File: src/rtl/hilo_mul_unit.sv
// HI/LO register unit for a single-cycle MIPS datapath.
//
// Registers the multiply operands and drives them to the external combinational
// 32x32 multipliers. The operands are held stable for MUL_CYCLES cycles, and then
// the signed or unsigned 64-bit product is captured into HI/LO. The unit also
// services MTHI/MTLO. While a multiply is in flight it raises busy so the CPU stalls.
//
// Ports:
//   clk, rst_n            clock (rising edge); asynchronous active-low reset
//   req, op[2:0]          request strobe and opcode
//                         (000 NONE, 001 MULT, 010 MULTU, 011 MTHI, 100 MTLO)
//   rs_data, rt_data      source operands
//   mul_a, mul_b          registered operands to the external multipliers
//   mult_result           signed product of mul_a * mul_b (external)
//   multu_result          unsigned product of mul_a * mul_b (external)
//   hi, lo                HI/LO registers
//   busy                  multiply in flight (CPU stall)
//   done                  one-cycle pulse in the cycle after HI/LO capture
//
// state | meaning
// IDLE  | accepting requests; MTHI/MTLO complete in one edge
// WAIT  | operands held for the multiplier; counter runs down to the capture edge

module hilo_mul_unit #(
  parameter int MUL_CYCLES = 2,
  parameter int CNT_W      = 4
) (
  input  logic        clk,
  input  logic        rst_n,
  input  logic        req,
  input  logic [2:0]  op,
  input  logic [31:0] rs_data,
  input  logic [31:0] rt_data,
  output logic [31:0] mul_a,
  output logic [31:0] mul_b,
  input  logic [63:0] mult_result,
  input  logic [63:0] multu_result,
  output logic [31:0] hi,
  output logic [31:0] lo,
  output logic        busy,
  output logic        done
);

  localparam logic [2:0] OP_MULT  = 3'b001;
  localparam logic [2:0] OP_MULTU = 3'b010;
  localparam logic [2:0] OP_MTHI  = 3'b011;
  localparam logic [2:0] OP_MTLO  = 3'b100;

  localparam logic [CNT_W-1:0] CNT_LOAD = CNT_W'(MUL_CYCLES - 1);

  typedef enum logic {IDLE, WAIT} state_t;

  state_t             state_q, state_d;
  logic [CNT_W-1:0]   cnt_q, cnt_d;
  logic               signed_q, signed_d;
  logic [31:0]        mul_a_q, mul_a_d;
  logic [31:0]        mul_b_q, mul_b_d;
  logic [31:0]        hi_q, hi_d;
  logic [31:0]        lo_q, lo_d;
  logic               done_q, done_d;

  always_ff @(posedge clk or negedge rst_n) begin
    if (!rst_n) begin
      state_q  <= IDLE;
      cnt_q    <= '0;
      signed_q <= 1'b0;
      mul_a_q  <= '0;
      mul_b_q  <= '0;
      hi_q     <= '0;
      lo_q     <= '0;
      done_q   <= 1'b0;
    end else begin
      state_q  <= state_d;
      cnt_q    <= cnt_d;
      signed_q <= signed_d;
      mul_a_q  <= mul_a_d;
      mul_b_q  <= mul_b_d;
      hi_q     <= hi_d;
      lo_q     <= lo_d;
      done_q   <= done_d;
    end
  end

  always_comb begin
    state_d  = state_q;
    cnt_d    = cnt_q;
    signed_d = signed_q;
    mul_a_d  = mul_a_q;
    mul_b_d  = mul_b_q;
    hi_d     = hi_q;
    lo_d     = lo_q;
    done_d   = 1'b0;

    unique case (state_q)
      IDLE: begin
        if (req) begin
          case (op)
            OP_MULT, OP_MULTU: begin
              mul_a_d  = rs_data;
              mul_b_d  = rt_data;
              // The product type is fixed at request time; the live op is not used later.
              signed_d = (op == OP_MULT);
              cnt_d    = CNT_LOAD;
              state_d  = WAIT;
            end
            OP_MTHI: hi_d = rs_data;
            OP_MTLO: lo_d = rs_data;
            default: ;
          endcase
        end
      end
      WAIT: begin
        // Requests are ignored here. The CPU is stalled and re-presents them later.
        if (cnt_q != '0) begin
          cnt_d = cnt_q - 1'b1;
        end else begin
          {hi_d, lo_d} = signed_q ? mult_result : multu_result;
          done_d       = 1'b1;
          state_d      = IDLE;
        end
      end
      default: state_d = IDLE;
    endcase
  end

  assign mul_a = mul_a_q;
  assign mul_b = mul_b_q;
  assign hi    = hi_q;
  assign lo    = lo_q;
  assign busy  = (state_q == WAIT);
  assign done  = done_q;

endmodule

File: config.mk
export PLATFORM = ihp-sg13g2
export DESIGN_NAME = hilo_mul_unit
export DESIGN_NICKNAME = d
export VERILOG_FILES = /design/src/rtl/hilo_mul_unit.sv
export SDC_FILE = /design/constraint.sdc
export NUM_CORES = 1
export LEC_CHECK = 0
export BUFFER_PORTS_ARGS = -buffer_cell sg13g2_buf_2
export CAP_MARGIN = 25
export CORE_ASPECT_RATIO = 2
export CORE_UTILIZATION = 35
export CTS_BUF_LIST = sg13g2_buf_8
export CTS_CLUSTER_DIAMETER = 200
export DETAILED_ROUTE_END_ITERATION = 6
export GPL_ROUTABILITY_DRIVEN = 1
export SLEW_MARGIN = 0
export SYNTH_ARGS = -nofsm -noshare
export SYNTH_HDL_FRONTEND = slang
export SYNTH_SLANG_ARGS = --single-unit
File: constraint.sdc
create_clock -name clk -period 1.45 [get_ports clk]
set_input_delay 0 -clock clk [delete_from_list [all_inputs] [get_ports clk]]
set_output_delay 0 -clock clk [all_outputs]
set_load 0.02 [all_outputs]
==> impl_metrics.json, run 1 <==
{
  "wl_metal4_um": 833,
  "fin_crit_ns": 1.22,
  "die_w_um": 166,
  "grt_pass1_vias": 6260,
  "drive_above_1_share": 0.386,
  "crit_chain": "nand2b_2 > nor4_2 > a21o_1 > buf_4 > buf_2 > mux2_1",
  "die_y_um": 297,
  "critPathMaxStageDelay_ns": 0.21,
  "crit_cells": 6,
  "arrival_ns": 1.40,
  "worst-path-buf-inv": 2,
  "post-dp-hpwl_mm": 25.8,
  "clk_latency_ns": 0.30,
  "antenna_found_initial": 0,
  "grt_max_degree": 17,
  "finClkSkew_ns": 0.00745,
  "dr_total_vias": 5821,
  "rr_startpoint": "busy",
  "final_cell_mix": "buf_2 (350), dfrbpq_1 (135), mux2_1 (128)",
  "netlist_area_mm2": 0.0120,
  "route.detailed.drc": 0,
  "maxUsedRoutingLayer": "Metal5",
  "hold_viol": 0,
  "cts_setup_buffers": 0,
  "drt-total-wl_mm": 32.2,
  "grt_first_pass_wirelength_mm": 47.0,
  "start_util": 0.354,
  "cts_inserted_buffers": 49,
  "globalplace.congestion": 0.586,
  "ys_ff_latch": 135,
  "clkTransAtPathRegs_ns": 0.03,
  "cp_max_fo": 8,
  "vias_per_cell": 5.44,
  "final-setup-viol-count": 0,
  "r2r_cells": 6,
  "gr-total-overflow": 0,
  "outcome": "finished with violations",
  "drv_fanout": 1,
  "pwr-share-comb": 0.309,
  "clock_sinks": 135,
  "switchingPower_mw": 4.55,
  "synth_ff_type": "dfrbpq_1",
  "ys_types": 25,
  "yosys_warnings": 1,
  "crit_family": "buffers and inverters",
  "synth_cells": 565,
  "drt_first_iter_violations": 219,
  "cts_tree": "built",
  "wl_metal3_mm": 14.2,
  "htreeDepth": 5,
  "hp-class": "in2reg",
  "critPathKind": "reg2reg",
  "relSlewSlack": 0.910,
  "yosysSeqAreaShare": 0.549,
  "fmax_ghz": 0.820,
  "diodes": 0,
  "final_common_cell": "buf_2",
  "cp-end-kind": "flop",
  "num_tap_cells": 0,
  "clock-root-buffer": "buf_8",
  "port_buffers": 327,
  "fin_tns_setup_ns": 0,
  "final_nets": 1263,
  "drv_cap": 0,
  "fin_util": 0.510,
  "dr.pass1.iters": 4,
  "swShare": 0.265,
  "crit_slowest_cell": "dfrbpq_1",
  "synth.avg_cell_area_um2": 21.3,
  "cp-start-kind": "flop",
  "metal2_length_mm": 17.1,
  "grt_setup_unrepaired": "no",
  "die_area_mm2": 0.0494,
  "worst_pin_slew_ns": 0.226,
  "clkPwrFrac": 0.216,
  "r2r_slack_ns": 0.23,
  "synthToLayoutAreaGrowth_pct": 44.3,
  "required_ns": 1.63,
  "whs_path_depth": 4,
  "violations": "fanout limit",
  "p_int_mw": 12.6,
  "endpoint": "lo[7]",
  "rows": 69,
  "core_area_mm2": 0.0341,
  "peakVddDrop_uv": 8950,
  "startpoint": "busy",
  "ant_nets": 0,
  "power.density_mw_per_mm2": 987,
  "seqPwrFrac": 0.475,
  "r2r-end": "lo[7]",
  "pin_count": 328,
  "synth_fp_nets": 763,
  "finalCritPeriodShare": 0.841,
  "clockBufferDepth": 3,
  "slew_violations": 0,
  "gr-usage-all-layers": 0.0863,
  "power_leakage_nw": 1190,
  "routedWlPerCell_um": 30.1
}
[what timing repair did]
action / in CTS / in global routing
gates resized for setup: 0 / 0
hold buffers: 68 / 0
hold endpoints to repair: 114 / 0
setup endpoints to repair: 0 / 0
[cell families after synthesis]
family,after synthesis,synth area share
AO/OA/AOI/OAI,137,0.104
flip-flops,135,0.549
multiplexers,128,0.193
AND/OR/NAND/NOR,119,0.0870
buffers and inverters,45,0.0661
XOR/XNOR,1,0.00120
[per-layer routing]
layer,up-vias,GRT usage
Metal5,-,0
Metal4,2,0.00238
Metal3,78,0.132
Metal2,2643,0.221
Metal1,3098,-
[registers in the layout, indices dropped and copies added, names as in the netlist]
name and cells:
hi 32, mul_a 32, busy 1, mul_b 32
lo 32, done 1, cnt_q 4, signed_q 1
[cell usage after synthesis, types with 3 or more instances]
cell,count,share of area
dfrbpq_1,135,0.55
nand2_1,3,0.0018
nand2b_1,67,0.050
a21oi_1,66,0.050
buf_1,12,0.0072
buf_2,13,0.0098
and2_1,3,0.0023
mux2_1,128,0.19
nor3_1,3,0.0023
buf_8,8,0.016
buf_16,8,0.030
o21ai_1,68,0.051
nor2_1,34,0.020
[power groups by stage]
stage | Combinational [mW] | Clock, mW | Sequential (mW)
2_1_floorplan | 2.19 | 0 | 9.09
3_3_place_gp | 5.17 | 0 | 8.17
3_5_place_dp | 5.23 | 0 | 8.19
4_1_cts | 5.35 | 3.76 | 8.18
5_1_grt | 5.67 | 3.94 | 8.33
6_report | 5.30 | 3.70 | 8.16
[cell type report]
cell class / instances / area [µm²]
timing repair buffer: 492 / 4920
inverter: 2 / 10.9
clock inverter: 7 / 38.1
fill: 1897 / 16700
clock buffer: 49 / 1160
multi-input combinational: 385 / 4640
sequential: 135 / 6610
[stage by stage]
step	power [mW]	cell area, µm²	instances	setup WS, ns	hold slack (ns)
final	17.2	17400	1070	0.231	0.0311
after global routing	17.9	17400	1070	0.122	0.00226
after CTS	17.3	17400	1070	0.187	0.00459
after detailed placement	13.4	15100	946	0.220	0.189
after global placement	13.3	15100	946	0.288	0.188
after floorplan	11.3	12000	565	0.358	0.0970
[worst min-delay path: stages]
cell and delay, ns:
buf_2 0.05, o21ai_1 0.06, a21oi_1 0.08, mux2_1 0.08
[worst min path at each step]
stage | startpoint | to | slack [ns]
floorplan | rst_n | busy | 0.1
global placement | rt_data[30] | mul_b[30] | 0.19
detailed placement | rt_data[0] | mul_b[0] | 0.19
CTS | multu_result[30] | lo[30] | 0.005
global route | multu_result[24] | lo[24] | 0.002
finish | multu_result[24] | lo[24] | 0.03
(Power assumes the default switching activity.)
==> run 2: changes to the inputs <==
--- a/config.mk
+++ b/config.mk
@@ -5,6 +5,7 @@
 export SDC_FILE = /design/constraint.sdc
 export NUM_CORES = 1
 export LEC_CHECK = 0
+export ABC_AREA = 1
 export BUFFER_PORTS_ARGS = -buffer_cell sg13g2_buf_2
 export CAP_MARGIN = 25
 export CORE_ASPECT_RATIO = 2
==> constraint.sdc (replaced) <==
create_clock -name clk -period 1.1 [get_ports clk]
set_input_delay 0 -clock clk [delete_from_list [all_inputs] [get_ports clk]]
set_output_delay 0 -clock clk [all_outputs]
set_load 0.02 [all_outputs]
==> run 2 against run 1 <==
Compared with the run above: the flow still finishes with violations (fanout limit); combinational power increased by 51%; core utilization rose by 1.2 points; critical path depth stayed put; global-route usage grew 1.1 points; worst hold slack got worse by 0.0080 ns; count of clock-buffer cells in the layout stayed put; critical path type unchanged.
==> impl_metrics.json, run 2 <==
{
  "outcome": "finished with violations",
  "violations": "fanout limit",
  "drt_first_iter_violations": 479,
  "die_w_um": 173,
  "ys_ff_latch": 135,
  "die_area_mm2": 0.0538,
  "yosysSeqAreaShare": 0.496,
  "fmax_ghz": 0.980,
  "grt_first_pass_wirelength_mm": 58.2,
  "synth_fp_nets": 1109,
  "antenna_found_initial": 0,
  "synthTopCellsByArea": "dfrbpq_1 (50%), nand2_1 (15%), nand3_1 (9.0%)",
  "fin_ws_ns": 0.0801,
  "clock-root-buffer": "buf_8",
  "finClkSkew_ns": 0.00925,
  "ant_nets": 0,
  "num_tap_cells": 0,
  "clock_sinks": 135,
  "cts_tree": "built",
  "synth.avg_cell_area_um2": 14.6,
  "synth_top_area_share": 0.496,
  "drv_fanout": 1,
  "core_area_mm2": 0.0375,
  "dr_total_vias": 7767,
  "clkTransAtPathRegs_ns": 0.03,
  "synth_ff_type": "dfrbpq_1",
  "synth_cells": 911,
  "fin_tns_setup_ns": 0,
  "routedWlPerCell_um": 26.7,
  "cp-end-kind": "flop",
  "grt_max_degree": 17,
  "power.density_mw_per_mm2": 1190,
  "relSlewSlack": 0.902,
  "fill_cells": 2171,
  "grt_setup_unrepaired": "yes",
  "worst_pin_slew_ns": 0.246,
  "cts_inserted_buffers": 49,
  "cp_max_fo": 8,
  "synthTopCellsByCount": "nand2_1 (276), dfrbpq_1 (135), nand3_1 (133), nand2b_1 (128), inv_1 (70)",
  "power_leakage_nw": 1270,
  "hold_viol": 0,
  "hp-class": "in2reg",
  "ys_types": 22,
  "route.detailed.drc": 0,
  "drt-total-wl_mm": 39.0,
  "drv_cap": 0,
  "synthToLayoutAreaGrowth_pct": 46.9,
  "final_cell_mix": "buf_2 (368), nand2_1 (274), nand3_1 (133)",
  "final-setup-viol-count": 0,
  "rows": 72,
  "die_y_um": 311,
  "preCtsSetupSlack_ns": -0.0124,
  "vias_per_cell": 5.32,
  "port_buffers": 327,
  "netlist_area_mm2": 0.0133,
  "peakVddDrop_uv": 41000,
  "drive_above_1_share": 0.334,
  "clk_latency_ns": 0.31,
  "yosysTopAreaCell": "dfrbpq_1",
  "final_nets": 1652,
  "gr-total-overflow": 0,
  "power.total_mw": 23.2,
  "grt_pass1_vias": 7923,
  "globalplace.congestion": 0.573,
  "fin_crit_ns": 1.02,
  "critPathKind": "reg2reg",
  "yosys_warnings": 1,
  "diodes": 0,
  "htreeDepth": 5,
  "arrival_ns": 1.19,
  "clockBufferDepth": 3,
  "cp-start-kind": "flop",
  "pin_count": 328,
  "required_ns": 1.27,
  "fin_util": 0.522,
  "slew_violations": 0,
  "start_util": 0.356,
  "dr.pass1.iters": 4,
  "gr-usage-all-layers": 0.0975,
  "post-dp-hpwl_mm": 30.8,
  "synth_most_common_cell": "nand2_1",
  "final_common_cell": "buf_2",
  "finalCritPeriodShare": 0.927
}
==> run 2: per-layer routing <==
layer	vias to the layer above	wire, µm	track usage
Metal1	4068	-	-
Metal2	3533	21500	0.261
Metal3	166	16300	0.142
Metal4	0	1170	0.00116
Metal5	-	0	0
==> run 2: through the flow <==
stage | hold slack (ns) | instance area [µm²] | instances
5_1_grt | 0.00381 | 19600 | 1459
6_report | 0.0230 | 19600 | 1459
3_5_place_dp | 0.174 | 16900 | 1317
3_3_place_gp | 0.177 | 16900 | 1316
2_1_floorplan | 0.0970 | 13300 | 911
4_1_cts | 0.00204 | 19500 | 1456
==> run 2: timing repair <==
item | in CTS | in global routing
setup buffers | 0 | 2
endpoints found under the hold margin | 124 | 1
gates resized for setup | 1 | 22
endpoints found under the setup margin | 8 | 98
pin swaps | 0 | 2
hold buffers | 83 | 1
==> run 2: cells by family (layout without fill, tap and decap cells) <==
kind of cell | after synthesis | after routing | synth area share
AO/OA/AOI/OAI | 65 | 65 | 0.0442
XOR/XNOR | 2 | 2 | 0.00218
buffers and inverters | 133 | 681 | 0.0990
flip-flops | 135 | 135 | 0.496
AND/OR/NAND/NOR | 576 | 576 | 0.359
==> run 2: area by class of cell <==
class	count	area (µm²)	area share
clock inverter	7	38.1	0.00195
timing repair buffer	554	5970	0.305
clock buffer	49	1160	0.0590
multi-input combinational	643	5410	0.276
sequential	135	6620	0.338
inverter	71	392	0.0200
==> run 2: worst max-delay path: stages, from the launching register on <==
cell,delay (ns)
dfrbpq_2,0.22
nor3_2,0.16
nand2_2,0.08
buf_4,0.11
buf_4,0.10
buf_2,0.10
o21ai_1,0.10
==> run 2: worst paths after layout <==
check,start,to,slack [ns],cells after the start
worst max-delay path,busy,mul_a[31],0.08,6
worst min-delay path,multu_result[0],lo[0],0.02,6
worst max register to register,busy,mul_a[31],0.08,6
worst min register to register,mul_a[21],mul_a[21],0.28,2
max in group asynchronous,rst_n,mul_b[19],0.62,5
min in group asynchronous,rst_n,mul_a[25],0.06,2
==> run 2: power by group <==
group,internal [mW],total [mW],switching [mW]
clock network,3.27,4.91,1.64
logic,3.44,7.98,4.54
registers,9.60,10.3,0.751
total,16.3,23.2,6.92
==> run 3: changes to the inputs <==
--- a/config.mk
+++ b/config.mk
@@ -14,6 +14,7 @@
 export CTS_CLUSTER_DIAMETER = 200
 export DETAILED_ROUTE_END_ITERATION = 6
 export GPL_ROUTABILITY_DRIVEN = 1
+export RECOVER_POWER = 50
 export SLEW_MARGIN = 0
 export SYNTH_ARGS = -nofsm -noshare
 export SYNTH_HDL_FRONTEND = slang
==> run 3 against run 2 <==
Compared with the run above: the run still ends with fanout limit unresolved; wire length shrank 0.11%; global-route usage unchanged; via count up 0.36%; register-to-register slack hardly changed; clock skew barely moved; critical path depth unchanged; combinational power shrank 2.8%; die area stayed put; critical path type unchanged; largest power group unchanged; highest routed layer unchanged.
==> impl_metrics.json, run 3 (synthesis results as in run 2) <==
{
  "outcome": "finished with violations",
  "violations": "fanout limit",
  "worst-path-buf-inv": 3,
  "metal2_length_mm": 21.4,
  "fin_ws_ns": 0.0844,
  "finClkSkew_ns": 0.00944,
  "pin_count": 328,
  "critPathKind": "reg2reg",
  "crit_family": "buffers and inverters",
  "relSlewSlack": 0.900,
  "clock_sinks": 135,
  "drt_first_iter_violations": 455,
  "drt-total-wl_mm": 38.9,
  "power.density_mw_per_mm2": 1190,
  "hp-class": "in2reg",
  "core_area_mm2": 0.0375,
  "grt_first_pass_wirelength_mm": 58.2,
  "fmax_ghz": 0.985,
  "arrival_ns": 1.19,
  "cp-end-kind": "flop",
  "rows": 72,
  "final_cells": 1459,
  "slew_violations": 0,
  "vias_per_cell": 5.34,
  "route.detailed.drc": 0,
  "clockBufferDepth": 3,
  "fin_tns_setup_ns": 0,
  "dp_cells": 1317,
  "wl_metal4_mm": 1.23,
  "port_buffers": 327,
  "startpoint": "busy",
  "final_common_cell": "buf_2",
  "num_tap_cells": 0,
  "cp_max_fo": 7,
  "preCtsSetupSlack_ns": -0.0124,
  "finalCritPeriodShare": 0.923,
  "die_w_um": 173,
  "crit_chain": "nor3_2 > nand2_2 > buf_4 > buf_8 > buf_1 > o21ai_1",
  "start_util": 0.356,
  "clock-root-buffer": "buf_8",
  "diodes": 0,
  "grt_max_degree": 17,
  "clkTransAtPathRegs_ns": 0.03,
  "peakVddDrop_uv": 39900,
  "final_cell_mix": "buf_2 (302), nand2_1 (274), buf_1 (140)",
  "grt_pass1_vias": 7923,
  "worst_pin_slew_ns": 0.251,
  "power_leakage_nw": 1270,
  "globalplace.congestion": 0.573,
  "htreeDepth": 5,
  "fin_crit_ns": 1.02,
  "wl_metal3_mm": 16.3,
  "synthToLayoutAreaGrowth_pct": 45.4,
  "dr.pass1.iters": 5,
  "fill_cells": 2214,
  "ant_nets": 0,
  "cts_inserted_buffers": 49,
  "drive_above_1_share": 0.285,
  "holdCritStartpoint": "multu_result[0]",
  "die_y_um": 311,
  "gr-usage-all-layers": 0.0975,
  "critPathMaxStageDelay_ns": 0.22,
  "antenna_found_initial": 0,
  "routedWlPerCell_um": 26.7,
  "die_area_mm2": 0.0538,
  "grt_setup_unrepaired": "yes",
  "drv_fanout": 1,
  "post-dp-hpwl_mm": 30.8,
  "gr-total-overflow": 0,
  "cts_tree": "built",
  "final-setup-viol-count": 0,
  "r2r_slack_ns": 0.08,
  "final_nets": 1652,
  "rr_startpoint": "busy",
  "clk_latency_ns": 0.31,
  "dr_total_vias": 7795,
  "drv_cap": 0,
  "crit_slowest_cell": "dfrbpq_2",
  "cp-start-kind": "flop",
  "hold_viol": 0,
  "required_ns": 1.28
}
==> run 3: cell count changes in the layout (fill, tap and decap cells not counted) <==
cell	before	now
buf_8	73	69
buf_4	8	6
buf_1	68	140
buf_2	368	302
==> run 3: tightest hold or removal path: stages <==
cell and delay, ns:
buf_2 0.06, nand2b_1 0.07, nand3_1 0.04, nand2_1 0.05, nand2_1 0.04, nand2_1 0.04
==> run 3: path summary, 6_finish.rpt <==
check,end,depth (start not counted)
hold reg to reg,cnt_q[3],2
hold / removal,lo[0],6
min in group asynchronous,mul_b[18],2
setup / recovery,mul_b[24],6
max in group asynchronous,hi[8],4
setup reg to reg,mul_b[24],6
==> run 3: area by class of cell <==
| class | instances | area (µm²) | area share |
|---|---|---|---|
| Sequential cell | 135 | 6620 | 0.341 |
| Timing Repair Buffer | 554 | 5780 | 0.298 |
| Multi-Input combinational cell | 643 | 5410 | 0.279 |
| Clock buffer | 49 | 1160 | 0.0596 |
| Inverter | 71 | 392 | 0.0202 |
| Clock inverter | 7 | 38.1 | 0.00197 |
==> run 3: repair_timing <==
action	in CTS	in global routing
pin swaps	0	2
setup endpoints to repair	8	98
setup buffers	0	2
resized for setup	1	22
hold endpoints to repair	124	1
hold buffers	83	1
==> run 3: per-stage QoR <==
stage                     cell area, µm²  power, mW  utilization  hold WS (ns)
after floorplan                    13300       14.6            -        0.0970
after global placement             16900       18.0        0.452         0.177
after detailed placement           16900       18.2        0.452         0.174
after CTS                          19500       23.3        0.520       0.00204
after global routing               19400       24.3        0.517       0.00381
final                              19400       23.0        0.517        0.0229
==> run 3: power breakdown <==
part / internal (mW) / switching, mW
clock: 3.27 / 1.64
sequential: 9.59 / 0.736
combinational: 3.24 / 4.52
==> run 3: layer usage <==
| layer | track usage | vias up | part of all wire |
|---|---|---|---|
| Metal1 | - | 4068 | - |
| Metal2 | 0.261 | 3530 | 0.55 |
| Metal3 | 0.142 | 197 | 0.42 |
| Metal4 | 0.00116 | 0 | 0.032 |
| Metal5 | 0 | - | 0 |
